Note: the PDK is modified. The flow below ran on IHP SG13G2 with a modified .lib file, in which the cells' delays, pin capacitances and power were randomly rescaled. The results are therefore not those of the original IHP SG13G2. The other PDK files (.lef, .gds, wire RC) are unchanged.

### config.mk
export PLATFORM = ihp-sg13g2
export DESIGN_NAME = calc_sequencer
export DESIGN_NICKNAME = d
export VERILOG_FILES = /design/src/rtl/calc_pkg.sv /design/src/rtl/calc_cmd_fifo.sv /design/src/rtl/calc_sequencer.sv
export SDC_FILE = /design/constraint.sdc
export NUM_CORES = 1
export LEC_CHECK = 0
export BUFFER_PORTS_ARGS = -buffer_cell sg13g2_buf_4
export CAP_MARGIN = 20
export CORE_MARGIN = 24
export CORE_UTILIZATION = 51
export DETAILED_ROUTE_END_ITERATION = 16
export LIB_FILES = /design/modified/sg13g2_stdcell_typ_1p20V_25C.lib
export PLACE_DENSITY = 0.86
export SLEW_MARGIN = 20
export SYNTH_ARGS = -nofsm -noshare
export SYNTH_HDL_FRONTEND = slang
export SYNTH_SLANG_ARGS = --single-unit
### constraint.sdc
create_clock -name clock_i -period 1.25 [get_ports clock_i]
set_input_delay 0.0625 -clock clock_i [delete_from_list [all_inputs] [get_ports clock_i]]
set_output_delay 0.0625 -clock clock_i [all_outputs]
set_load 0.005 [all_outputs]
### src/rtl/calc_pkg.sv
// Shared types for the calculator front-end and core: function codes, sequencer states, command record.
// Latency: n/a (types and constants only).
// Backpressure: n/a.
package calc_pkg;

    // Default operand width of the calculator datapath.
    localparam int CALC_W = 8;

    typedef enum logic [1:0] {
        FCT_ADD = 2'b00,
        FCT_SUB = 2'b01,
        FCT_MUL = 2'b10,
        FCT_DIV = 2'b11
    } fct_e;

    typedef enum logic [1:0] {
        IDLE,
        ISSUE,
        WAIT,
        RESP
    } seq_state_e;

    // Command record at the default width, as seen by the core.
    typedef struct packed {
        logic [CALC_W-1:0] a;
        logic [CALC_W-1:0] b;
        fct_e              fct;
    } cmd_t;

endpackage

### src/rtl/calc_cmd_fifo.sv
// Small in-order command FIFO with registered pointers and storage; pop data is read straight from storage.
// Latency: an entry pushed on edge N can be popped on edge N+1 (no same-cycle pass-through).
// Backpressure: full blocks pushes, empty blocks pops; a push and a pop in the same cycle both take effect.
module calc_cmd_fifo #(
    parameter int  DEPTH = 4,
    parameter type T     = logic [7:0]
) (
    input  logic clk,
    input  logic rst_n,
    input  logic push,
    input  T     din,
    input  logic pop,
    output T     dout,
    output logic full,
    output logic empty
);

    localparam int AW = $clog2(DEPTH);

    T             mem [DEPTH];
    logic [AW:0]  wr_ptr;
    logic [AW:0]  rd_ptr;
    logic         do_push;
    logic         do_pop;

    assign do_push = push && !full;
    assign do_pop  = pop && !empty;

    // The extra top bit tells full (wrap bits differ) from empty (pointers identical).
    assign full  = (wr_ptr[AW-1:0] == rd_ptr[AW-1:0]) && (wr_ptr[AW] != rd_ptr[AW]);
    assign empty = (wr_ptr == rd_ptr);
    assign dout  = mem[rd_ptr[AW-1:0]];

    // Pointer advance; reset drops everything buffered.
    always_ff @(posedge clk or negedge rst_n) begin
        if (!rst_n) begin
            wr_ptr <= '0;
            rd_ptr <= '0;
        end else begin
            if (do_push) begin
                wr_ptr <= wr_ptr + (AW+1)'(1);
            end
            if (do_pop) begin
                rd_ptr <= rd_ptr + (AW+1)'(1);
            end
        end
    end

    // Storage write; contents need no reset because the pointers gate every read.
    always_ff @(posedge clk) begin
        if (do_push) begin
            mem[wr_ptr[AW-1:0]] <= din;
        end
    end

endmodule

### src/rtl/calc_sequencer.sv
// Command front-end for the calculator core: buffers commands, issues them one at a time, returns res/rem/err.
// Latency: accept E0, pop E1, start E1..E2, response valid on the edge sampling done; div-by-zero responds after E1.
// Backpressure: cmd_ready_o = FIFO not full; a pending response blocks further issues until rsp_ready_i.
module calc_sequencer
    import calc_pkg::*;
#(
    parameter int width   = CALC_W,
    parameter int DEPTH   = 4,
    parameter int TIMEOUT = 64
) (
    input  logic                 clock_i,
    input  logic                 reset_i,
    input  logic                 cmd_valid_i,
    output logic                 cmd_ready_o,
    input  logic [width-1:0]     cmd_a_i,
    input  logic [width-1:0]     cmd_b_i,
    input  logic [1:0]           cmd_fct_i,
    output logic                 calc_start_o,
    output logic [width-1:0]     calc_a_o,
    output logic [width-1:0]     calc_b_o,
    output logic [1:0]           calc_fct_o,
    input  logic [2*width-1:0]   calc_res_i,
    input  logic [2*width-1:0]   calc_rem_i,
    input  logic                 calc_done_i,
    output logic                 rsp_valid_o,
    input  logic                 rsp_ready_i,
    output logic [2*width-1:0]   rsp_res_o,
    output logic [2*width-1:0]   rsp_rem_o,
    output logic                 rsp_err_o,
    output logic                 busy_o
);

    localparam int              WDW     = $clog2(TIMEOUT);
    localparam logic [WDW-1:0]  WD_LAST = WDW'(TIMEOUT - 1);

    // Same layout as calc_pkg::cmd_t, sized by this instance's operand width.
    typedef struct packed {
        logic [width-1:0] a;
        logic [width-1:0] b;
        fct_e             fct;
    } seq_cmd_t;

    seq_cmd_t           fifo_din;
    seq_cmd_t           fifo_dout;
    logic               fifo_push;
    logic               fifo_pop;
    logic               fifo_full;
    logic               fifo_empty;
    logic               div_zero;

    seq_state_e         state;
    seq_state_e         state_nxt;
    logic [WDW-1:0]     wdog;

    logic               rsp_ld;
    logic [2*width-1:0] rsp_res_nxt;
    logic [2*width-1:0] rsp_rem_nxt;
    logic               rsp_err_nxt;

    assign fifo_din  = '{a: cmd_a_i, b: cmd_b_i, fct: fct_e'(cmd_fct_i)};
    assign fifo_push = cmd_valid_i && !fifo_full;

    calc_cmd_fifo #(
        .DEPTH (DEPTH),
        .T     (seq_cmd_t)
    ) u_fifo (
        .clk   (clock_i),
        .rst_n (reset_i),
        .push  (fifo_push),
        .din   (fifo_din),
        .pop   (fifo_pop),
        .dout  (fifo_dout),
        .full  (fifo_full),
        .empty (fifo_empty)
    );

    assign div_zero     = (fifo_dout.fct == FCT_DIV) && (fifo_dout.b == '0);
    assign cmd_ready_o  = !fifo_full;
    assign calc_start_o = (state == ISSUE);
    assign rsp_valid_o  = (state == RESP);
    assign busy_o       = (state != IDLE) || !fifo_empty;

    // Sequencer state register.
    always_ff @(posedge clock_i or negedge reset_i) begin
        if (!reset_i) begin
            state <= IDLE;
        end else begin
            state <= state_nxt;
        end
    end

    // Next state, FIFO pop and the response value to capture on leaving IDLE/WAIT.
    always_comb begin
        state_nxt   = state;
        fifo_pop    = 1'b0;
        rsp_ld      = 1'b0;
        rsp_res_nxt = '0;
        rsp_rem_nxt = '0;
        rsp_err_nxt = 1'b0;
        case (state)
            IDLE: begin
                if (!fifo_empty) begin
                    fifo_pop = 1'b1;
                    if (div_zero) begin
                        // Never reaches the core: answer straight away with the dividend as remainder.
                        state_nxt   = RESP;
                        rsp_ld      = 1'b1;
                        rsp_err_nxt = 1'b1;
                        rsp_res_nxt = '1;
                        rsp_rem_nxt = {{width{1'b0}}, fifo_dout.a};
                    end else begin
                        state_nxt = ISSUE;
                    end
                end
            end
            ISSUE: begin
                state_nxt = WAIT;
            end
            WAIT: begin
                // done is checked first so it wins over a coincident timeout.
                if (calc_done_i) begin
                    state_nxt   = RESP;
                    rsp_ld      = 1'b1;
                    rsp_res_nxt = calc_res_i;
                    rsp_rem_nxt = (calc_fct_o == FCT_DIV) ? calc_rem_i : '0;
                end else if (wdog == WD_LAST) begin
                    state_nxt   = RESP;
                    rsp_ld      = 1'b1;
                    rsp_err_nxt = 1'b1;
                end
            end
            RESP: begin
                if (rsp_ready_i) begin
                    state_nxt = IDLE;
                end
            end
            default: begin
                state_nxt = IDLE;
            end
        endcase
    end

    // Operand registers: loaded on pop, held until the next pop so the core sees them stable.
    always_ff @(posedge clock_i or negedge reset_i) begin
        if (!reset_i) begin
            calc_a_o   <= '0;
            calc_b_o   <= '0;
            calc_fct_o <= '0;
        end else if (fifo_pop) begin
            calc_a_o   <= fifo_dout.a;
            calc_b_o   <= fifo_dout.b;
            calc_fct_o <= fifo_dout.fct;
        end
    end

    // Watchdog: cleared while issuing, counts every WAIT cycle.
    always_ff @(posedge clock_i or negedge reset_i) begin
        if (!reset_i) begin
            wdog <= '0;
        end else if (state == ISSUE) begin
            wdog <= '0;
        end else if (state == WAIT) begin
            wdog <= wdog + WDW'(1);
        end
    end

    // Response registers: captured once per command and held through RESP.
    always_ff @(posedge clock_i or negedge reset_i) begin
        if (!reset_i) begin
            rsp_res_o <= '0;
            rsp_rem_o <= '0;
            rsp_err_o <= 1'b0;
        end else if (rsp_ld) begin
            rsp_res_o <= rsp_res_nxt;
            rsp_rem_o <= rsp_rem_nxt;
            rsp_err_o <= rsp_err_nxt;
        end
    end

endmodule
### ihp-sg13g2_excerpts/config.mk
# Some lines of ihp-sg13g2/config.mk
# The design's config.mk overrides what is set with ?=.
export DONT_USE_CELLS += \
sg13g2_lgcp_1 \
sg13g2_sighold \
sg13g2_slgcp_1 \
sg13g2_dfrbp_2
export CORE_MARGIN ?= 17.5
export PLACE_DENSITY ?= 0.65
export MIN_ROUTING_LAYER    ?= Metal2
export MAX_ROUTING_LAYER    ?= Metal5
### ihp-sg13g2_excerpts/tech.lef
# Some lines of ihp-sg13g2/lef/sg13g2_tech.lef
LAYER Metal2
  TYPE ROUTING ;
  DIRECTION VERTICAL ;
  PITCH 0.48 ;
  WIDTH 0.20 ;
END Metal2
LAYER Metal3
  TYPE ROUTING ;
  DIRECTION HORIZONTAL ;
  PITCH 0.42 ;
  WIDTH 0.20 ;
END Metal3
LAYER Metal4
  TYPE ROUTING ;
  DIRECTION VERTICAL ;
  PITCH 0.48 ;
  WIDTH 0.20 ;
END Metal4
LAYER Metal5
  TYPE ROUTING ;
  DIRECTION HORIZONTAL ;
  PITCH 0.42 ;
  WIDTH 0.20 ;
END Metal5
# Some lines of ihp-sg13g2/lef/sg13g2_stdcell.lef
SITE CoreSite
  CLASS CORE ;
  SIZE 0.48 BY 3.78 ;
END CoreSite
### ihp-sg13g2_excerpts/setRC.tcl
# Some lines of ihp-sg13g2/setRC.tcl
# kohm/um and pF/um, for estimates until the routed wires are extracted.
set_layer_rc -layer Metal2 -resistance 2.53519E-03 -capacitance 1.69121E-04
set_layer_rc -layer Metal3 -resistance 1.54329E-03 -capacitance 1.82832E-04
set_layer_rc -layer Metal4 -resistance 6.31424E-04 -capacitance 1.66454E-04
set_layer_rc -layer Metal5 -resistance 6.84051E-04 -capacitance 8.57431E-05
set_wire_rc -signal -resistance 2.07259E-03 -capacitance 1.73072E-04
set_wire_rc -clock -resistance 2.48603E-03 -capacitance 1.44812E-04
### ihp-sg13g2_excerpts/modified/cells.lib
/* modified .lib: these are not the original PDK's values */
/* Excerpt of the modified library that the flow read. Cells: for some kinds of gate, the type with
   the most total area after synthesis (run 1). Some cells of the worst setup path after layout (run
   1) are included. Delay tables are given for some arcs of that path, cut to the rows and columns
   near its slews and loads. Where several tables fit an arc's edges, the slowest sets its delay;
   tables that set no delay on this path are left out. Further tables are examples, with their first
   few index points only. Other cells, attributes and tables are omitted. */
/* /design/modified/sg13g2_stdcell_typ_1p20V_25C.lib (modified) */
library (sg13g2_stdcell_typ_1p20V_25C) {
  delay_model : table_lookup;
  capacitive_load_unit (1,pf);
  leakage_power_unit : "1pW";
  time_unit : "1ns";
  voltage_unit : "1V";
  input_threshold_pct_fall : 50;
  input_threshold_pct_rise : 50;
  nom_voltage : 1.2;
  output_threshold_pct_fall : 50;
  output_threshold_pct_rise : 50;
  slew_lower_threshold_pct_fall : 20;
  slew_lower_threshold_pct_rise : 20;
  slew_upper_threshold_pct_fall : 80;
  slew_upper_threshold_pct_rise : 80;
  power_lut_template (POWER_7x7ds1) {
    variable_1 : input_transition_time;
    variable_2 : total_output_net_capacitance;
  }
  lu_table_template (TIMING_DELAY_7x7ds1) {
    variable_1 : input_net_transition;
    variable_2 : total_output_net_capacitance;
  }
  power_lut_template (passive_POWER_7x1ds1) {
    variable_1 : input_transition_time;
  }
  cell (sg13g2_a22oi_1) {
    area : 10.8486;
    cell_leakage_power : 159.695;
    pin (Y) {
      direction : "output";
      function : "!((A1*A2)+(B1*B2))";
      max_capacitance : 0.3;
      timing () {
        related_pin : "A1";
        timing_sense : negative_unate;
        timing_type : combinational;
        cell_rise (TIMING_DELAY_7x7ds1) {
          index_1 ("0.0186, 0.0966, 0.174");
          index_2 ("0.001, 0.0234, 0.039");
          values ( \
            "0.0497493, 0.170706, 0.253682", \
            "0.0754658, 0.201348, 0.284666", \
            "0.0907585, 0.226853, 0.310917" \
          );
        }
      }
    }
    pin (A1) {
      direction : "input";
      capacitance : 0.00276221;
    }
    pin (A2) {
      direction : "input";
      capacitance : 0.00275516;
    }
    pin (B1) {
      direction : "input";
      capacitance : 0.0027037;
    }
    pin (B2) {
      direction : "input";
      capacitance : 0.0026837;
    }
  }
  cell (sg13g2_and2_1) {
    area : 9.072;
    cell_leakage_power : 253.202;
    pin (X) {
      direction : "output";
      function : "(A*B)";
      max_capacitance : 0.3;
      timing () {
        related_pin : "A";
        timing_sense : positive_unate;
        timing_type : combinational;
        cell_rise (TIMING_DELAY_7x7ds1) {
          index_1 ("0.0186, 0.0966, 0.174");
          index_2 ("0.001, 0.0234");
          values ( \
            "0.053038, 0.108066", \
            "0.0787898, 0.134596", \
            "0.0956888, 0.152156" \
          );
        }
      }
    }
    pin (A) {
      direction : "input";
      capacitance : 0.0019832;
    }
    pin (B) {
      direction : "input";
      capacitance : 0.00197817;
    }
  }
  cell (sg13g2_buf_2) {
    area : 9.072;
    pin (X) {
      direction : "output";
      function : "A";
      max_capacitance : 0.6;
      timing () {
        related_pin : "A";
        timing_sense : positive_unate;
        timing_type : combinational;
        cell_fall (TIMING_DELAY_7x7ds1) {
          index_1 ("0.0186, 0.0966, 0.174");
          index_2 ("0.001, 0.0468, 0.078");
          values ( \
            "0.0445648, 0.0894746, 0.115125", \
            "0.07105, 0.116909, 0.142622", \
            "0.0884629, 0.135712, 0.161537" \
          );
        }
      }
    }
    pin (A) {
      direction : "input";
      capacitance : 0.00199064;
    }
  }
  cell (sg13g2_buf_8) {
    area : 23.5872;
    cell_leakage_power : 817.374;
    pin (X) {
      direction : "output";
      function : "A";
      max_capacitance : 2.4;
    }
    pin (A) {
      direction : "input";
      capacitance : 0.00650999;
    }
  }
  cell (sg13g2_dfrbpq_1) {
    area : 48.9888;
    cell_leakage_power : 505.411;
    pin (Q) {
      direction : "output";
      function : "IQ";
      max_capacitance : 0.3;
    }
    pin (CLK) {
      direction : "input";
      capacitance : 0.00218805;
      internal_power () {
        rise_power (passive_POWER_7x1ds1) {
          index_1 ("0.0186, 0.0966, 0.174");
          values ( \
            "0.00629668, 0.00607648, 0.00609153" \
          );
        }
      }
    }
    pin (D) {
      direction : "input";
      capacitance : 0.0011215;
    }
    pin (RESET_B) {
      direction : "input";
      capacitance : 0.00401846;
    }
    ff (IQ,IQN) {
      clear : "RESET_B'";
      clocked_on : "CLK";
      next_state : "D";
    }
  }
  cell (sg13g2_dfrbpq_2) {
    area : 50.8032;
    pin (Q) {
      direction : "output";
      function : "IQ";
      max_capacitance : 0.6;
      timing () {
        related_pin : "CLK";
        timing_sense : non_unate;
        timing_type : rising_edge;
        cell_rise (TIMING_DELAY_7x7ds1) {
          index_1 ("0.0186, 0.0966");
          index_2 ("0.001, 0.0468");
          values ( \
            "0.200975, 0.287094", \
            "0.246034, 0.332142" \
          );
        }
      }
    }
    pin (CLK) {
      direction : "input";
      capacitance : 0.00219546;
    }
    pin (D) {
      direction : "input";
      capacitance : 0.00112439;
    }
    pin (RESET_B) {
      direction : "input";
      capacitance : 0.00405327;
    }
    ff (IQ,IQN) {
      clear : "RESET_B'";
      clocked_on : "CLK";
      next_state : "D";
    }
  }
  cell (sg13g2_inv_1) {
    area : 5.4432;
    cell_leakage_power : 92.6147;
    pin (Y) {
      direction : "output";
      function : "!(A)";
      max_capacitance : 0.3;
      timing () {
        related_pin : "A";
        timing_sense : negative_unate;
        timing_type : combinational;
        cell_rise (TIMING_DELAY_7x7ds1) {
          index_1 ("0.0186, 0.0966, 0.174");
          index_2 ("0.001, 0.0234");
          values ( \
            "0.0162461, 0.0670686", \
            "0.0314684, 0.100629", \
            "0.0390728, 0.127214" \
          );
        }
      }
    }
    pin (A) {
      direction : "input";
      capacitance : 0.00272408;
    }
  }
  cell (sg13g2_mux2_1) {
    area : 18.144;
    cell_leakage_power : 320.241;
    pin (X) {
      direction : "output";
      function : "(!S*A0)+(S*A1)";
      max_capacitance : 0.3;
      timing () {
        related_pin : "S";
        timing_sense : negative_unate;
        timing_type : combinational;
        when : "(A0 * !A1)";
        cell_fall (TIMING_DELAY_7x7ds1) {
          index_1 ("0.0186, 0.0966");
          index_2 ("0.001, 0.0234");
          values ( \
            "0.158012, 0.23334", \
            "0.196071, 0.271317" \
          );
        }
      }
      internal_power () {
        related_pin : "S";
        rise_power (POWER_7x7ds1) {
          index_1 ("0.0186, 0.0966, 0.174");
          index_2 ("0.001, 0.0234, 0.039");
          values ( \
            "0.00735218, 0.00766047, 0.00768274", \
            "0.0072782, 0.00757085, 0.00761816", \
            "0.00725293, 0.00748823, 0.00753813" \
          );
        }
      }
    }
    pin (A0) {
      direction : "input";
      capacitance : 0.00283616;
    }
    pin (A1) {
      direction : "input";
      capacitance : 0.0029423;
    }
    pin (S) {
      direction : "input";
      capacitance : 0.00515132;
    }
  }
  cell (sg13g2_nand2_1) {
    area : 7.2576;
    cell_leakage_power : 146.242;
    pin (Y) {
      direction : "output";
      function : "!(A*B)";
      max_capacitance : 0.3;
      internal_power () {
        related_pin : "B";
        rise_power (POWER_7x7ds1) {
          index_1 ("0.0186, 0.0966");
          index_2 ("0.001, 0.0234");
          values ( \
            "0.0010358, 0.00111414", \
            "0.000954796, 0.00104186" \
          );
        }
      }
    }
    pin (A) {
      direction : "input";
      capacitance : 0.0032611;
    }
    pin (B) {
      direction : "input";
      capacitance : 0.00336528;
    }
  }
  cell (sg13g2_nand3_1) {
    area : 9.072;
    pin (Y) {
      direction : "output";
      function : "!(A*B*C)";
      max_capacitance : 0.3;
      timing () {
        related_pin : "C";
        timing_sense : negative_unate;
        timing_type : combinational;
        cell_rise (TIMING_DELAY_7x7ds1) {
          index_1 ("0.0186, 0.0966");
          index_2 ("0.001, 0.0234, 0.039");
          values ( \
            "0.0285618, 0.0872636, 0.126891", \
            "0.0561958, 0.127029, 0.167481" \
          );
        }
      }
    }
    pin (A) {
      direction : "input";
      capacitance : 0.00325414;
    }
    pin (B) {
      direction : "input";
      capacitance : 0.00340072;
    }
    pin (C) {
      direction : "input";
      capacitance : 0.00336646;
    }
  }
  cell (sg13g2_nor2_1) {
    area : 7.2576;
    cell_leakage_power : 82.9235;
    pin (Y) {
      direction : "output";
      function : "!(A+B)";
      max_capacitance : 0.3;
      timing () {
        related_pin : "A";
        timing_sense : negative_unate;
        timing_type : combinational;
        cell_rise (TIMING_DELAY_7x7ds1) {
          index_1 ("0.0186, 0.0966");
          index_2 ("0.001, 0.0234");
          values ( \
            "0.0360752, 0.148709", \
            "0.0564251, 0.175474" \
          );
        }
      }
    }
    pin (A) {
      direction : "input";
      capacitance : 0.00294946;
    }
    pin (B) {
      direction : "input";
      capacitance : 0.00283149;
    }
  }
  cell (sg13g2_o21ai_1) {
    area : 9.072;
    cell_leakage_power : 243.149;
    pin (Y) {
      direction : "output";
      function : "!((A1+A2)*B1)";
      max_capacitance : 0.3;
      timing () {
        related_pin : "A1";
        timing_sense : negative_unate;
        timing_type : combinational;
        cell_rise (TIMING_DELAY_7x7ds1) {
          index_1 ("0.0186, 0.0966");
          index_2 ("0.001, 0.0234");
          values ( \
            "0.0768677, 0.257171", \
            "0.109651, 0.294437" \
          );
        }
      }
    }
    pin (A1) {
      direction : "input";
      capacitance : 0.00357384;
    }
    pin (A2) {
      direction : "input";
      capacitance : 0.00354104;
    }
    pin (B1) {
      direction : "input";
      capacitance : 0.00340221;
    }
  }
  cell (sg13g2_or2_1) {
    area : 9.072;
    cell_leakage_power : 191.875;
    pin (X) {
      direction : "output";
      function : "(A+B)";
      max_capacitance : 0.3;
      timing () {
        related_pin : "A";
        timing_sense : positive_unate;
        timing_type : combinational;
        cell_rise (TIMING_DELAY_7x7ds1) {
          index_1 ("0.0186, 0.0966, 0.174");
          index_2 ("0.001, 0.0234, 0.039");
          values ( \
            "0.064258, 0.139469, 0.188982", \
            "0.106625, 0.182432, 0.232006", \
            "0.133947, 0.210745, 0.260272" \
          );
        }
      }
    }
    pin (A) {
      direction : "input";
      capacitance : 0.00185156;
    }
    pin (B) {
      direction : "input";
      capacitance : 0.00172284;
    }
  }
  cell (sg13g2_tiehi) {
    area : 7.2576;
    cell_leakage_power : 65.034;
    pin (L_HI) {
      direction : "output";
      function : "1";
    }
  }
  cell (sg13g2_xnor2_1) {
    area : 14.5152;
    cell_leakage_power : 185.029;
    pin (Y) {
      direction : "output";
      function : "!(A^B)";
      max_capacitance : 0.3;
      timing () {
        related_pin : "B";
        timing_sense : non_unate;
        timing_type : combinational;
        cell_rise (TIMING_DELAY_7x7ds1) {
          index_1 ("0.0186, 0.0966, 0.174");
          index_2 ("0.001, 0.0234, 0.039");
          values ( \
            "0.0334694, 0.127949, 0.191865", \
            "0.0535618, 0.153518, 0.217641", \
            "0.0661628, 0.177853, 0.242663" \
          );
        }
      }
    }
    pin (A) {
      direction : "input";
      capacitance : 0.00444121;
    }
    pin (B) {
      direction : "input";
      capacitance : 0.00401976;
    }
  }
}
(results with the modified .lib)
### Use of the excerpt's cells after synthesis (run 1)

Cells by type
* dfrbpq_1: count 137, area 6711.5 um^2
* mux2_1: count 97, area 1760.0 um^2
* nand2_1: count 43, area 312.1 um^2
* buf_8: count 9, area 212.3 um^2
* o21ai_1: count 22, area 199.6 um^2
* a22oi_1: count 16, area 173.6 um^2
* buf_2: count 13, area 117.9 um^2
* and2_1: count 12, area 108.9 um^2
* xnor2_1: count 7, area 101.6 um^2
* or2_1: count 8, area 72.6 um^2
* nor2_1: count 9, area 65.3 um^2
* nand3_1: count 5, area 45.4 um^2
* inv_1: count 6, area 32.7 um^2
* tiehi: count 1, area 7.3 um^2
* types not in the excerpt (17): count 74, area 1328.1 um^2
* total: count 459, area 11248.7 um^2

### Slew, load and delay along the final worst setup path (run 1)

With extracted wires. A load is pins plus wire; the timer also models wire resistance, so a delay can differ from the table's value at that load.

* path type: register to register
* clock arrival at the launching flip-flop: 0.2285 ns

Arc by arc
* dfrbpq_2: pins CLK->Q, edge in and out rise->rise, wire delay to the input 0.0000 ns, input slew 0.0170 ns, load 0.0283 pF, arc delay 0.2511 ns, output arrival 0.4797 ns
* buf_8: pins A->X, edge in and out rise->rise, wire delay to the input 0.0004 ns, input slew 0.0822 ns, load 0.0433 pF, arc delay 0.0753 ns, output arrival 0.5554 ns
* buf_1: pins A->X, edge in and out rise->rise, wire delay to the input 0.0002 ns, input slew 0.0264 ns, load 0.0214 pF, arc delay 0.0823 ns, output arrival 0.6379 ns
* xnor2_1: pins B->Y, edge in and out rise->rise, wire delay to the input 0.0002 ns, input slew 0.0690 ns, load 0.0166 pF, arc delay 0.1145 ns, output arrival 0.7526 ns
* nand3_1: pins B->Y, edge in and out rise->fall, wire delay to the input 0.0003 ns, input slew 0.1164 ns, load 0.0030 pF, arc delay 0.0883 ns, output arrival 0.8413 ns
* buf_2: pins A->X, edge in and out fall->fall, wire delay to the input 0.0000 ns, input slew 0.0587 ns, load 0.0140 pF, arc delay 0.0709 ns, output arrival 0.9122 ns
* nand3_1: pins C->Y, edge in and out fall->rise, wire delay to the input 0.0003 ns, input slew 0.0252 ns, load 0.0129 pF, arc delay 0.0624 ns, output arrival 0.9750 ns
* or2_1: pins A->X, edge in and out rise->rise, wire delay to the input 0.0001 ns, input slew 0.0659 ns, load 0.0110 pF, arc delay 0.1238 ns, output arrival 1.0988 ns
* buf_1: pins A->X, edge in and out rise->rise, wire delay to the input 0.0001 ns, input slew 0.0620 ns, load 0.0132 pF, arc delay 0.0760 ns, output arrival 1.1748 ns
* buf_4: pins A->X, edge in and out rise->rise, wire delay to the input 0.0003 ns, input slew 0.0457 ns, load 0.0400 pF, arc delay 0.0855 ns, output arrival 1.2606 ns
* mux2_1: pins S->X, edge in and out rise->fall, wire delay to the input 0.0004 ns, input slew 0.0404 ns, load 0.0086 pF, arc delay 0.1943 ns, output arrival 1.4553 ns

* data arrival time: 1.4554 ns
* required time: 1.3275 ns
* slack: -0.1279 ns

(results with the modified .lib)
==> results of run 1 <==
## cells by family after synthesis
group / count (synthesis)
xor gates and xnor gates: 9
DFF: 137
muxes: 115
other: 1
AOI/OAI and AO/OA: 52
and+or+nand+nor: 103
buffers and inverters: 42
## state kept, by name (all words and copies together), names as in the netlist
signal,count
rsp_res_o,16
state,2
rsp_rem_o,16
calc_b_o,8
u_fifo.mem,72
u_fifo.rd_ptr,3
rsp_err_o,1
wdog,6
u_fifo.wr_ptr,3
calc_a_o,8
calc_fct_o,2
## metrics by stage
step | total power [uW] | utilization (%) | setup slack (ns) | cell area (um^2) | setup TNS, ns
after floorplan | 8860 | - | 0.000601 | 11800 | 0
after global placement | 10800 | 63.5 | -0.133 | 13500 | -5.21
after detailed placement | 11100 | 63.5 | -0.168 | 13500 | -8.22
after CTS | 16400 | 72.6 | -0.0582 | 15500 | -1.10
after global routing | 17900 | 74.2 | -0.192 | 15800 | -14.76
final | 17100 | 74.2 | -0.128 | 15800 | -8.01
## cell type report
type,count,area [um^2]
fillers,741,5500
flip-flops and latches,137,6710
multi-input cells,279,4050
inverters,6,32.7
tie cells,72,523
clock buffers,58,1590
repair buffers,235,2900
## synth_stat cells (all sizes together)
master	count	area, um^2
buf	36	513
mux2	97	1760
dfrbpq	137	6710
nand2	44	323
tiehi	1	7.26
xnor2	7	102
and4	1	14.5
or2	11	105
a21o	8	102
inv	6	32.7
a22oi	16	174
and2	12	109
a21oi	6	54.4
nand3	5	45.4
nor2b	3	27.2
nand2b	2	18.1
nand4	5	54.4
xor2	2	29.0
o21ai	22	200
nor2	9	65.3
nor4	1	10.9
mux4	18	686
nor3	8	79.8
nand3b	2	25.4
## worst register-to-register path: stages, from the launching register on
cell and delay [ns]:
dfrbpq_2 0.25, buf_8 0.08, buf_1 0.08, xnor2_1 0.11, nand3_1 0.09, buf_2 0.07, nand3_1 0.06, or2_1 0.12
buf_1 0.08, buf_4 0.09, mux2_1 0.19
## worst paths after layout
path                                    end        startpoint  depth (start not counted)  slack, ns
hold reg to reg            u_fifo.rd_ptr[2]  u_fifo.rd_ptr[2]                          1       0.32
min in group clock_i       u_fifo.wr_ptr[1]       cmd_valid_i                          3       0.03
setup / recovery           u_fifo.mem[1][7]  u_fifo.rd_ptr[0]                         10      -0.13
hold / removal                      wdog[5]           reset_i                          1       0.03
setup reg to reg           u_fifo.mem[1][7]  u_fifo.rd_ptr[0]                         10      -0.13
max in group asynchronous       calc_a_o[2]           reset_i                          4       0.78
## routing by layer
metal	GRT usage (%)	routed length (um)
Metal2	23.0	15000
Metal3	12.8	10800
Metal4	0.273	1630
Metal5	0	0
## power groups by stage
stage / Sequential, uW / Clock [uW] / Combinational [uW]
after floorplan: 5620 / 0 / 3250
after global placement: 5860 / 0 / 4950
after detailed placement: 5950 / 0 / 5150
after CTS: 5970 / 4920 / 5480
after global routing: 6200 / 5190 / 6520
final: 6040 / 4960 / 6080
## what timing repair did
item,4_1_cts,5_1_grt
gates resized for setup,29,41
endpoints found under the hold margin,7,0
endpoints found under the setup margin,108,115
setup buffers,11,18
pin swaps,9,16
hold buffers,7,0
==> flow_metrics.py, run 1 <==
metrics = {
    "run_status": {
        "outcome": "complete, but fails checks",
        "failed_checks": "max-fanout violations, negative setup slack",
    },
    "sta": {
        "number_of_max_fanout_violations_in_the_final_report": 1,
        "tightest_slew_ns": 0.219,
        "finalWorstPathRequiredPeriod_ns": 1.38,
        "worst_slack_ns": -0.128,
        "finalHoldWorstSlack_ns": 0.0298,
        "timing_hold_violations_final": 0,
        "timing.final.max_slew_violations": 0,
        "max_freq_mhz": 726,
        "timing.final.crit_share_pct": 110,
        "final.setup_skew_ns": 0.00792,
        "slew_headroom_pct": 91.2,
        "setup_viol_count_final": 119,
        "rsz0062_at_grt": "true",
    },
    "drt": {
        "avgRoutedWirePerCell_um": 34.8,
        "ant_nets": 0,
        "drt_iter0_markers": 310,
        "num_vias": 4860,
        "wirelength_um": 27400,
        "vias_per_cell": 6.18,
        "drt-pass1-iter-count": 5,
        "drc_violations_left": 0,
    },
    "clock_network": {
        "htree_levels": 5,
        "cell_chosen_for_the_clock_root": "buf_8",
        "tritoncts_clock_tree": "built",
        "number_of_buffers_created_by_cts": 49,
        "path_clk_slew_ns": 0.02,
        "cts_buffer_depth": 3,
        "numClockSinks": 137,
        "clock_latency_ns": 0.23,
    },
    "yosys": {
        "portion_of_netlist_area_occupied_by_mux_cells_pct": 21.7,
        "netlist_area_mm2": 0.0112,
        "synthesis.instances": 459,
        "synth-xor-area-share_pct": 1.16,
        "synth-simple-area-share_pct": 7.81,
        "fraction_of_the_mapped_netlist_area_in_compound_gates_pct": 4.70,
        "synth_seq_cells": 137,
        "synthDistinctLibCells": 31,
        "syn_avg_cell_area_um2": 24.5,
        "yosys_warnings": 1,
        "yosysSeqAreaShare_pct": 59.7,
        "synth_comb_area_leader": "multiplexers",
    },
    "place": {
        "dp_hpwl_um": 17700,
        "gpl.final_weighted_congestion": 0.605,
        "place.port_buffers": 109,
        "placed_cells": 693,
    },
    "final_layout": {
        "final_cell_mix": "136 x dfrbpq_1, 117 x buf_4, 97 x mux2_1",
        "final_nets": 835,
        "layout-area-overhead-vs-synth_pct": 40.5,
        "antenna-diode-count": 0,
        "post_route_cells_drive_above_1_share_pct": 29.9,
        "fin_cells": 787,
        "layout.cells.most_common": "dfrbpq_1",
    },
    "global_routing": {
        "vias_in_the_first_global_route": 4859,
        "grt_antenna_before_repair": 0,
        "grt_start_max_net_pins": 17,
        "gr-usage-all-layers_pct": 8.74,
        "global_route_wire_length_before_repair_um": 37700,
        "grt_remaining_overflow": 0,
    },
    "pwr": {
        "peak_supply_drop_v": 0.0131,
        "intPower_uw": 12000,
        "combPwrFrac_pct": 35.6,
        "clock_network_power_share_pct": 29.1,
        "sw_power_uw": 5040,
        "power_density_mw_per_mm2": 1080,
        "switching_share_of_power_pct": 29.5,
        "power.share.sequential_pct": 35.3,
        "static-leakage-power_uw": 0.594,
    },
    "floorplan": {
        "dieArea_mm2": 0.0386,
        "placeable_core_region_mm2": 0.0213,
        "die-width_um": 197,
        "num_tap_cells": 0,
        "boundaryPins": 110,
        "floorplan.rows": 38,
        "initial_utilization_pct": 52.8,
        "die_h_um": 197,
    },
    "critical_path": {
        "cp.arrival_ns": 1.46,
        "timing.critical_path.slowest_stage_cell": "dfrbpq_2",
        "path_cells": "buf_8, buf_1, xnor2_1, nand3_1, buf_2, nand3_1, or2_1, buf_1, buf_4, mux2_1",
        "slowest_delay_ns": 0.25,
        "critPathMaxFanout": 7,
        "cp_top_family": "buffers and inverters",
        "critical_path.endpoint_type": "flop",
        "worst_ep_required_time_ns": 1.33,
        "crit_type": "reg2reg",
        "crit_buf_inv": 5,
        "worstSetupStartpointType": "flop",
    },
    "min_path": {
        "hp-class": "in2async",
    },
    "job": {
        "maxCapViolations": 0,
    },
}
Power figures use the tool's default switching activity.
==> run 2, diff against run 1 <==
--- a/config.mk
+++ b/config.mk
@@ -10,6 +10,7 @@
 export CORE_MARGIN = 24
 export CORE_UTILIZATION = 51
 export DETAILED_ROUTE_END_ITERATION = 16
+export HOLD_SLACK_MARGIN = 0.12
 export LIB_FILES = /design/modified/sg13g2_stdcell_typ_1p20V_25C.lib
 export PLACE_DENSITY = 0.86
 export SLEW_MARGIN = 20
(results with the modified .lib)
==> run 2 against run 1 <==
Effect of this change:
- the flow still finishes with violations (max-fanout violations, negative setup slack)
- clock power about the same
- count of clock-buffer cells in the layout is the same
- register-to-register slack worse by 0.02 ns
- highest routed layer is now Metal5
==> flow_metrics.py, run 2 (same netlist as run 1, synthesis figures left out) <==
metrics = {
    "global_routing": {
        "grt_antenna_before_repair": 0,
        "gr-usage-all-layers_pct": 9.19,
        "grt_remaining_overflow": 0,
        "grt_start_max_net_pins": 17,
        "vias_in_the_first_global_route": 5079,
        "global_route_wire_length_before_repair_um": 39700,
    },
    "critical_path": {
        "critPathMaxFanout": 4,
        "timing.critical_path.slowest_stage_cell": "mux4_1",
        "worstSetupStartpointType": "flop",
        "worstReg2RegStart": "u_fifo.rd_ptr[0]",
        "timing_startpoint_of_the_critical_path": "u_fifo.rd_ptr[0]",
        "critical_path.endpoint_type": "flop",
        "capture_point_of_the_worst_path": "rsp_err_o",
        "path_cells": "buf_8, mux4_1, nor2_2, nand4_1, buf_2, buf_1, or2_2, buf_1, o21ai_1",
        "r2r_end": "rsp_err_o",
        "worst-r2r-cell-count": 9,
        "slowest_delay_ns": 0.28,
        "crit_type": "reg2reg",
        "critical-path-top-cell-by-count": "buf_1",
        "register_to_register_path_setup_slack_ns": -0.15,
        "worst_ep_required_time_ns": 1.32,
        "cp.arrival_ns": 1.47,
    },
    "clock_network": {
        "cell_chosen_for_the_clock_root": "buf_8",
        "htree_levels": 5,
        "numClockSinks": 137,
        "number_of_buffers_created_by_cts": 49,
        "tritoncts_clock_tree": "built",
        "path_clk_slew_ns": 0.02,
        "clock_latency_ns": 0.24,
        "cts_buffer_depth": 3,
    },
    "floorplan": {
        "die-width_um": 197,
        "boundaryPins": 110,
        "num_tap_cells": 0,
        "dieArea_mm2": 0.0386,
        "die_h_um": 197,
        "floorplan.rows": 38,
        "placeable_core_region_mm2": 0.0213,
        "initial_utilization_pct": 52.8,
    },
    "drt": {
        "num_vias": 5065,
        "top_sig_layer": "Metal5",
        "avgRoutedWirePerCell_um": 35.1,
        "vias_per_cell": 6.15,
        "wirelength_um": 28900,
        "drt-pass1-iter-count": 5,
        "drt_iter0_markers": 328,
        "ant_nets": 0,
        "metal4RoutedLength_um": 1650,
        "routed-wl-metal3_um": 10900,
        "drc_violations_left": 0,
        "routedLengthmetal2_um": 16200,
    },
    "place": {
        "gpl.final_weighted_congestion": 0.605,
        "post-place-ws_ns": -0.168,
        "dp_hpwl_um": 17700,
        "place.port_buffers": 109,
    },
    "min_path": {
        "worst_hold_path.num_cells": 4,
        "hp-class": "in2reg",
    },
    "sta": {
        "timing.final.crit_share_pct": 112,
        "timing_hold_violations_final": 0,
        "rsz0062_at_grt": "true",
        "number_of_max_fanout_violations_in_the_final_report": 1,
        "setup_viol_count_final": 51,
        "final.setup.tns_ns": -4.26,
        "worst_slack_ns": -0.150,
        "final.setup_skew_ns": 0.0107,
        "timing.final.max_slew_violations": 0,
        "slew_headroom_pct": 90.4,
        "finalWorstPathRequiredPeriod_ns": 1.40,
        "tightest_slew_ns": 0.241,
        "max_freq_mhz": 714,
    },
    "final_layout": {
        "max_ffs_per_register": 72,
        "antenna-diode-count": 0,
        "post_route_cells_drive_above_1_share_pct": 28.1,
        "layout-area-overhead-vs-synth_pct": 45.8,
        "final_core_density_pct": 77.0,
        "final_nets": 871,
        "final_cell_mix": "136 x dfrbpq_1, 115 x buf_4, 97 x mux2_1",
        "layout.cells.most_common": "dfrbpq_1",
    },
    "pwr": {
        "intPower_uw": 12000,
        "power.share.sequential_pct": 35.3,
        "sw_power_uw": 5090,
        "static-leakage-power_uw": 0.566,
        "switching_share_of_power_pct": 29.7,
        "combPwrFrac_pct": 35.6,
        "clock_network_power_share_pct": 29.1,
        "peak_supply_drop_v": 0.0208,
        "power_density_mw_per_mm2": 1040,
    },
    "run_status": {
        "outcome": "complete, but fails checks",
        "failed_checks": "max-fanout violations, negative setup slack",
    },
    "job": {
        "maxCapViolations": 0,
    },
}
-- run 2: power groups by stage --
stage               clock [uW]  combinational [uW]  sequential (uW)
finish                    4980                6090             6040
global route              5210                6560             6190
CTS                       4920                5550             5970
global placement             0                4950             5860
floorplan                    0                3250             5620
detailed placement           0                5150             5950
-- run 2: cell type report --
cell class | count | area, um^2
Timing Repair Buffer | 271 | 3490
Tie cell | 72 | 523
Fill cell | 711 | 4910
Inverter | 6 | 32.7
Sequential cell | 137 | 6710
Multi-Input combinational cell | 279 | 4060
Clock buffer | 58 | 1590
-- run 2: worst min-delay path by stage --
stage / endpoint / start / slack (ns)
floorplan: rsp_rem_o[10] / calc_rem_i[10] / 0.17
global placement: rsp_rem_o[12] / calc_rem_i[12] / 0.22
detailed placement: rsp_rem_o[8] / calc_rem_i[8] / 0.22
CTS: rsp_rem_o[3] / calc_rem_i[3] / 0.15
global route: rsp_rem_o[1] / calc_rem_i[1] / 0.16
finish: rsp_rem_o[1] / calc_rem_i[1] / 0.16
-- run 2: what timing repair did --
item | 4_1_cts | 5_1_grt
pin swaps | 9 | 19
hold endpoints to repair | 105 | 0
endpoints found under the setup margin | 108 | 119
resized for setup | 29 | 36
setup buffers | 11 | 17
hold buffers | 45 | 0
-- run 2: worst max-delay path: cells and delay by family, from the launching register on --
kind            cells  cell delay [ns]
mux                 1             0.28
buf+inv             4             0.26
compound gates      1             0.04
simple gates        3             0.39
flops               1             0.26
-- run 2: metal layers --
| layer | vias up | global-route usage, % |
|---|---|---|
| Metal5 | - | 0 |
| Metal4 | 8 | 0.421 |
| Metal3 | 226 | 12.9 |
| Metal2 | 2427 | 24.8 |
| Metal1 | 2404 | - |
-- run 2: through the flow --
step / power (uW) / instances / hold WS [ns] / cell area (um^2)
after CTS: 16400 / 807 / 0.149 / 16100
after global routing: 18000 / 823 / 0.157 / 16400
after global placement: 10800 / 693 / 0.217 / 13500
final: 17100 / 823 / 0.163 / 16400
after detailed placement: 11100 / 693 / 0.220 / 13500
after floorplan: 8860 / 530 / 0.168 / 11800
==> run 3, diff against run 2 <==
--- a/config.mk
+++ b/config.mk
@@ -8,11 +8,11 @@
 export BUFFER_PORTS_ARGS = -buffer_cell sg13g2_buf_4
 export CAP_MARGIN = 20
 export CORE_MARGIN = 24
-export CORE_UTILIZATION = 51
+export CORE_UTILIZATION = 60
 export DETAILED_ROUTE_END_ITERATION = 16
 export HOLD_SLACK_MARGIN = 0.12
 export LIB_FILES = /design/modified/sg13g2_stdcell_typ_1p20V_25C.lib
-export PLACE_DENSITY = 0.86
+export PLACE_DENSITY = 0.95
 export SLEW_MARGIN = 20
 export SYNTH_ARGS = -nofsm -noshare
 export SYNTH_HDL_FRONTEND = slang
==> constraint.sdc (replaced) <==
create_clock -name clock_i -period 1.8 [get_ports clock_i]
set_input_delay 0.09 -clock clock_i [delete_from_list [all_inputs] [get_ports clock_i]]
set_output_delay 0.09 -clock clock_i [all_outputs]
set_load 0.005 [all_outputs]
(results with the modified .lib)
==> run 3 against run 2 <==
Effect of this change:
- the flow finishes with violations (max-fanout violations)
- core utilization grew 5.4 points
- non-clock buffer count shrank 68
- sequential share of layout area up 4.1 points
- combinational power decreased by 42%
- first-iteration DRC count up 2.4%
- count of clock-buffer cells in the layout stayed put
- largest power group is now sequential cells
==> flow_metrics.py, run 3 (same netlist as run 1, synthesis figures left out) <==
metrics = {
    "run_status": {
        "outcome": "complete, but fails checks",
        "failed_checks": "max-fanout violations",
    },
    "floorplan": {
        "num_tap_cells": 0,
        "die_h_um": 185,
        "die-width_um": 185,
        "dieArea_mm2": 0.0342,
        "initial_utilization_pct": 62.2,
        "boundaryPins": 110,
        "placeable_core_region_mm2": 0.0181,
        "floorplan.rows": 35,
    },
    "drt": {
        "routedLengthmetal2_um": 14700,
        "drt_iter0_markers": 336,
        "wirelength_um": 26700,
        "routed-wl-metal3_um": 10500,
        "vias_per_cell": 6.36,
        "metal4RoutedLength_um": 1540,
        "drt-pass1-iter-count": 4,
        "ant_nets": 0,
        "avgRoutedWirePerCell_um": 35.4,
        "drc_violations_left": 0,
        "num_vias": 4801,
    },
    "place": {
        "gpl.final_weighted_congestion": 0.621,
        "post-place-ws_ns": 0.158,
        "dp_hpwl_um": 17300,
        "place.port_buffers": 109,
        "placed_cells": 649,
    },
    "sta": {
        "final.setup_skew_ns": 0.0114,
        "number_of_max_fanout_violations_in_the_final_report": 1,
        "worst_slack_ns": 0.0706,
        "timing_hold_violations_final": 0,
        "max_freq_mhz": 578,
        "setup_viol_count_final": 0,
        "final.setup.tns_ns": 0,
        "finalWorstPathRequiredPeriod_ns": 1.73,
        "tightest_slew_ns": 0.501,
        "slew_headroom_pct": 80.0,
        "rsz0062_at_grt": "false",
        "timing.final.max_slew_violations": 0,
        "timing.final.crit_share_pct": 96.1,
    },
    "global_routing": {
        "grt_remaining_overflow": 0,
        "gr-usage-all-layers_pct": 10.5,
        "grt_antenna_before_repair": 0,
        "vias_in_the_first_global_route": 4946,
        "global_route_wire_length_before_repair_um": 39400,
        "grt_start_max_net_pins": 17,
    },
    "pwr": {
        "intPower_uw": 6730,
        "sw_power_uw": 3090,
        "switching_share_of_power_pct": 31.5,
        "design_power_total_uw": 9830,
        "static-leakage-power_uw": 0.411,
        "power.share.sequential_pct": 42.9,
        "power_density_mw_per_mm2": 659,
        "clock_network_power_share_pct": 21.1,
        "peak_supply_drop_v": 0.00744,
        "combPwrFrac_pct": 36.0,
    },
    "clock_network": {
        "tritoncts_clock_tree": "built",
        "number_of_buffers_created_by_cts": 49,
        "clock_latency_ns": 0.27,
        "post-cts-setup-buffer-count": 0,
        "htree_levels": 5,
        "path_clk_slew_ns": 0.03,
        "cell_chosen_for_the_clock_root": "buf_4",
        "cts_buffer_depth": 3,
        "numClockSinks": 137,
    },
    "final_layout": {
        "final_cell_mix": "142 x buf_4, 137 x dfrbpq_1, 97 x mux2_1",
        "layout.cells.most_common": "buf_4",
        "fin_cells": 755,
        "layout-area-overhead-vs-synth_pct": 32.5,
        "final_nets": 803,
        "post_route_cells_drive_above_1_share_pct": 24.0,
        "antenna-diode-count": 0,
        "max_ffs_per_register": 72,
    },
    "critical_path": {
        "crit_buf_inv": 3,
        "slowest_delay_ns": 0.33,
        "cp_top_family": "buffers and inverters",
        "worst_ep_required_time_ns": 1.90,
        "cp.arrival_ns": 1.83,
        "timing.critical_path.slowest_stage_cell": "dfrbpq_1",
        "worstSetupStartpointType": "flop",
        "critical_path.endpoint_type": "flop",
        "critPathMaxFanout": 8,
        "path_cells": "buf_1, mux4_1, nor2_1, nand4_1, nor2_1, buf_2, buf_1, o21ai_1",
        "crit_type": "reg2reg",
    },
    "min_path": {
        "hp-class": "in2reg",
    },
    "job": {
        "maxCapViolations": 0,
    },
}
-- run 3: cell count changes in the layout (fill, tap and decap cells not counted), moves of 3 or more --
cell	delta
nor2_2	-3
buf_16	-16
buf_1	-42
nor2_1	+3
buf_2	-8
buf_4	+27
nand2_1	+14
dlygate4sd3_1	+3
buf_8	-32
nand2_2	-14
-- run 3: metal layers --
layer / up-vias / GRT usage, % / part of all wire, %
Metal5: - / 0 / 0
Metal1: 2272 / - / -
Metal2: 2317 / 28.5 / 55
Metal4: 2 / 0.779 / 5.8
Metal3: 210 / 14.3 / 39
-- run 3: what timing repair did --
item / 4_1_cts / 5_1_grt
resized for setup: 0 / 3
hold endpoints to repair: 105 / 1
setup endpoints to repair: 0 / 12
hold buffers: 47 / 1
-- run 3: path summary, 6_finish.rpt --
kind | from | to | slack, ns | depth (start not counted)
max | u_fifo.rd_ptr[1] | rsp_rem_o[11] | 0.07 | 8
min | calc_rem_i[7] | rsp_rem_o[7] | 0.16 | 4
max reg2reg | u_fifo.rd_ptr[1] | rsp_rem_o[11] | 0.07 | 8
min reg2reg | u_fifo.wr_ptr[2] | u_fifo.wr_ptr[2] | 0.32 | 1
max in group asynchronous | reset_i | rsp_rem_o[6] | 0.96 | 5
min in group asynchronous | reset_i | rsp_res_o[6] | 0.28 | 2
-- run 3: metrics by stage --
stage	hold slack, ns	utilization, %	instance area [um^2]
CTS	0.134	82.2	14900
global route	0.137	82.4	14900
detailed placement	0.246	72.8	13200
finish	0.155	82.4	14900
global placement	0.246	72.8	13200
floorplan	0.195	-	11800
-- run 3: area by class of cell --
cell class / count / area (um^2)
Sequential cell: 137 / 6710
Multi-Input combinational cell: 279 / 3980
Fill cell: 515 / 3190
Timing Repair Buffer: 203 / 2720
Clock buffer: 58 / 938
Tie cell: 72 / 523
Inverter: 6 / 32.7
-- run 3: worst register-to-register path: cells and delay by family (launching register included) --
family	cells	stage delay, ns
compound gates	1	0.15
buf+inv	3	0.44
flops	1	0.33
mux	1	0.22
simple gates	3	0.41
-- run 3: power by group through the flow --
| stage | logic (uW) | clock network (uW) | registers [uW] |
|---|---|---|---|
| 3_3_place_gp | 3150 | 0 | 4090 |
| 3_5_place_dp | 3290 | 0 | 4160 |
| 4_1_cts | 3410 | 2030 | 4160 |
| 5_1_grt | 3820 | 2210 | 4320 |
| 2_1_floorplan | 2240 | 0 | 3900 |
| 6_report | 3540 | 2070 | 4220 |
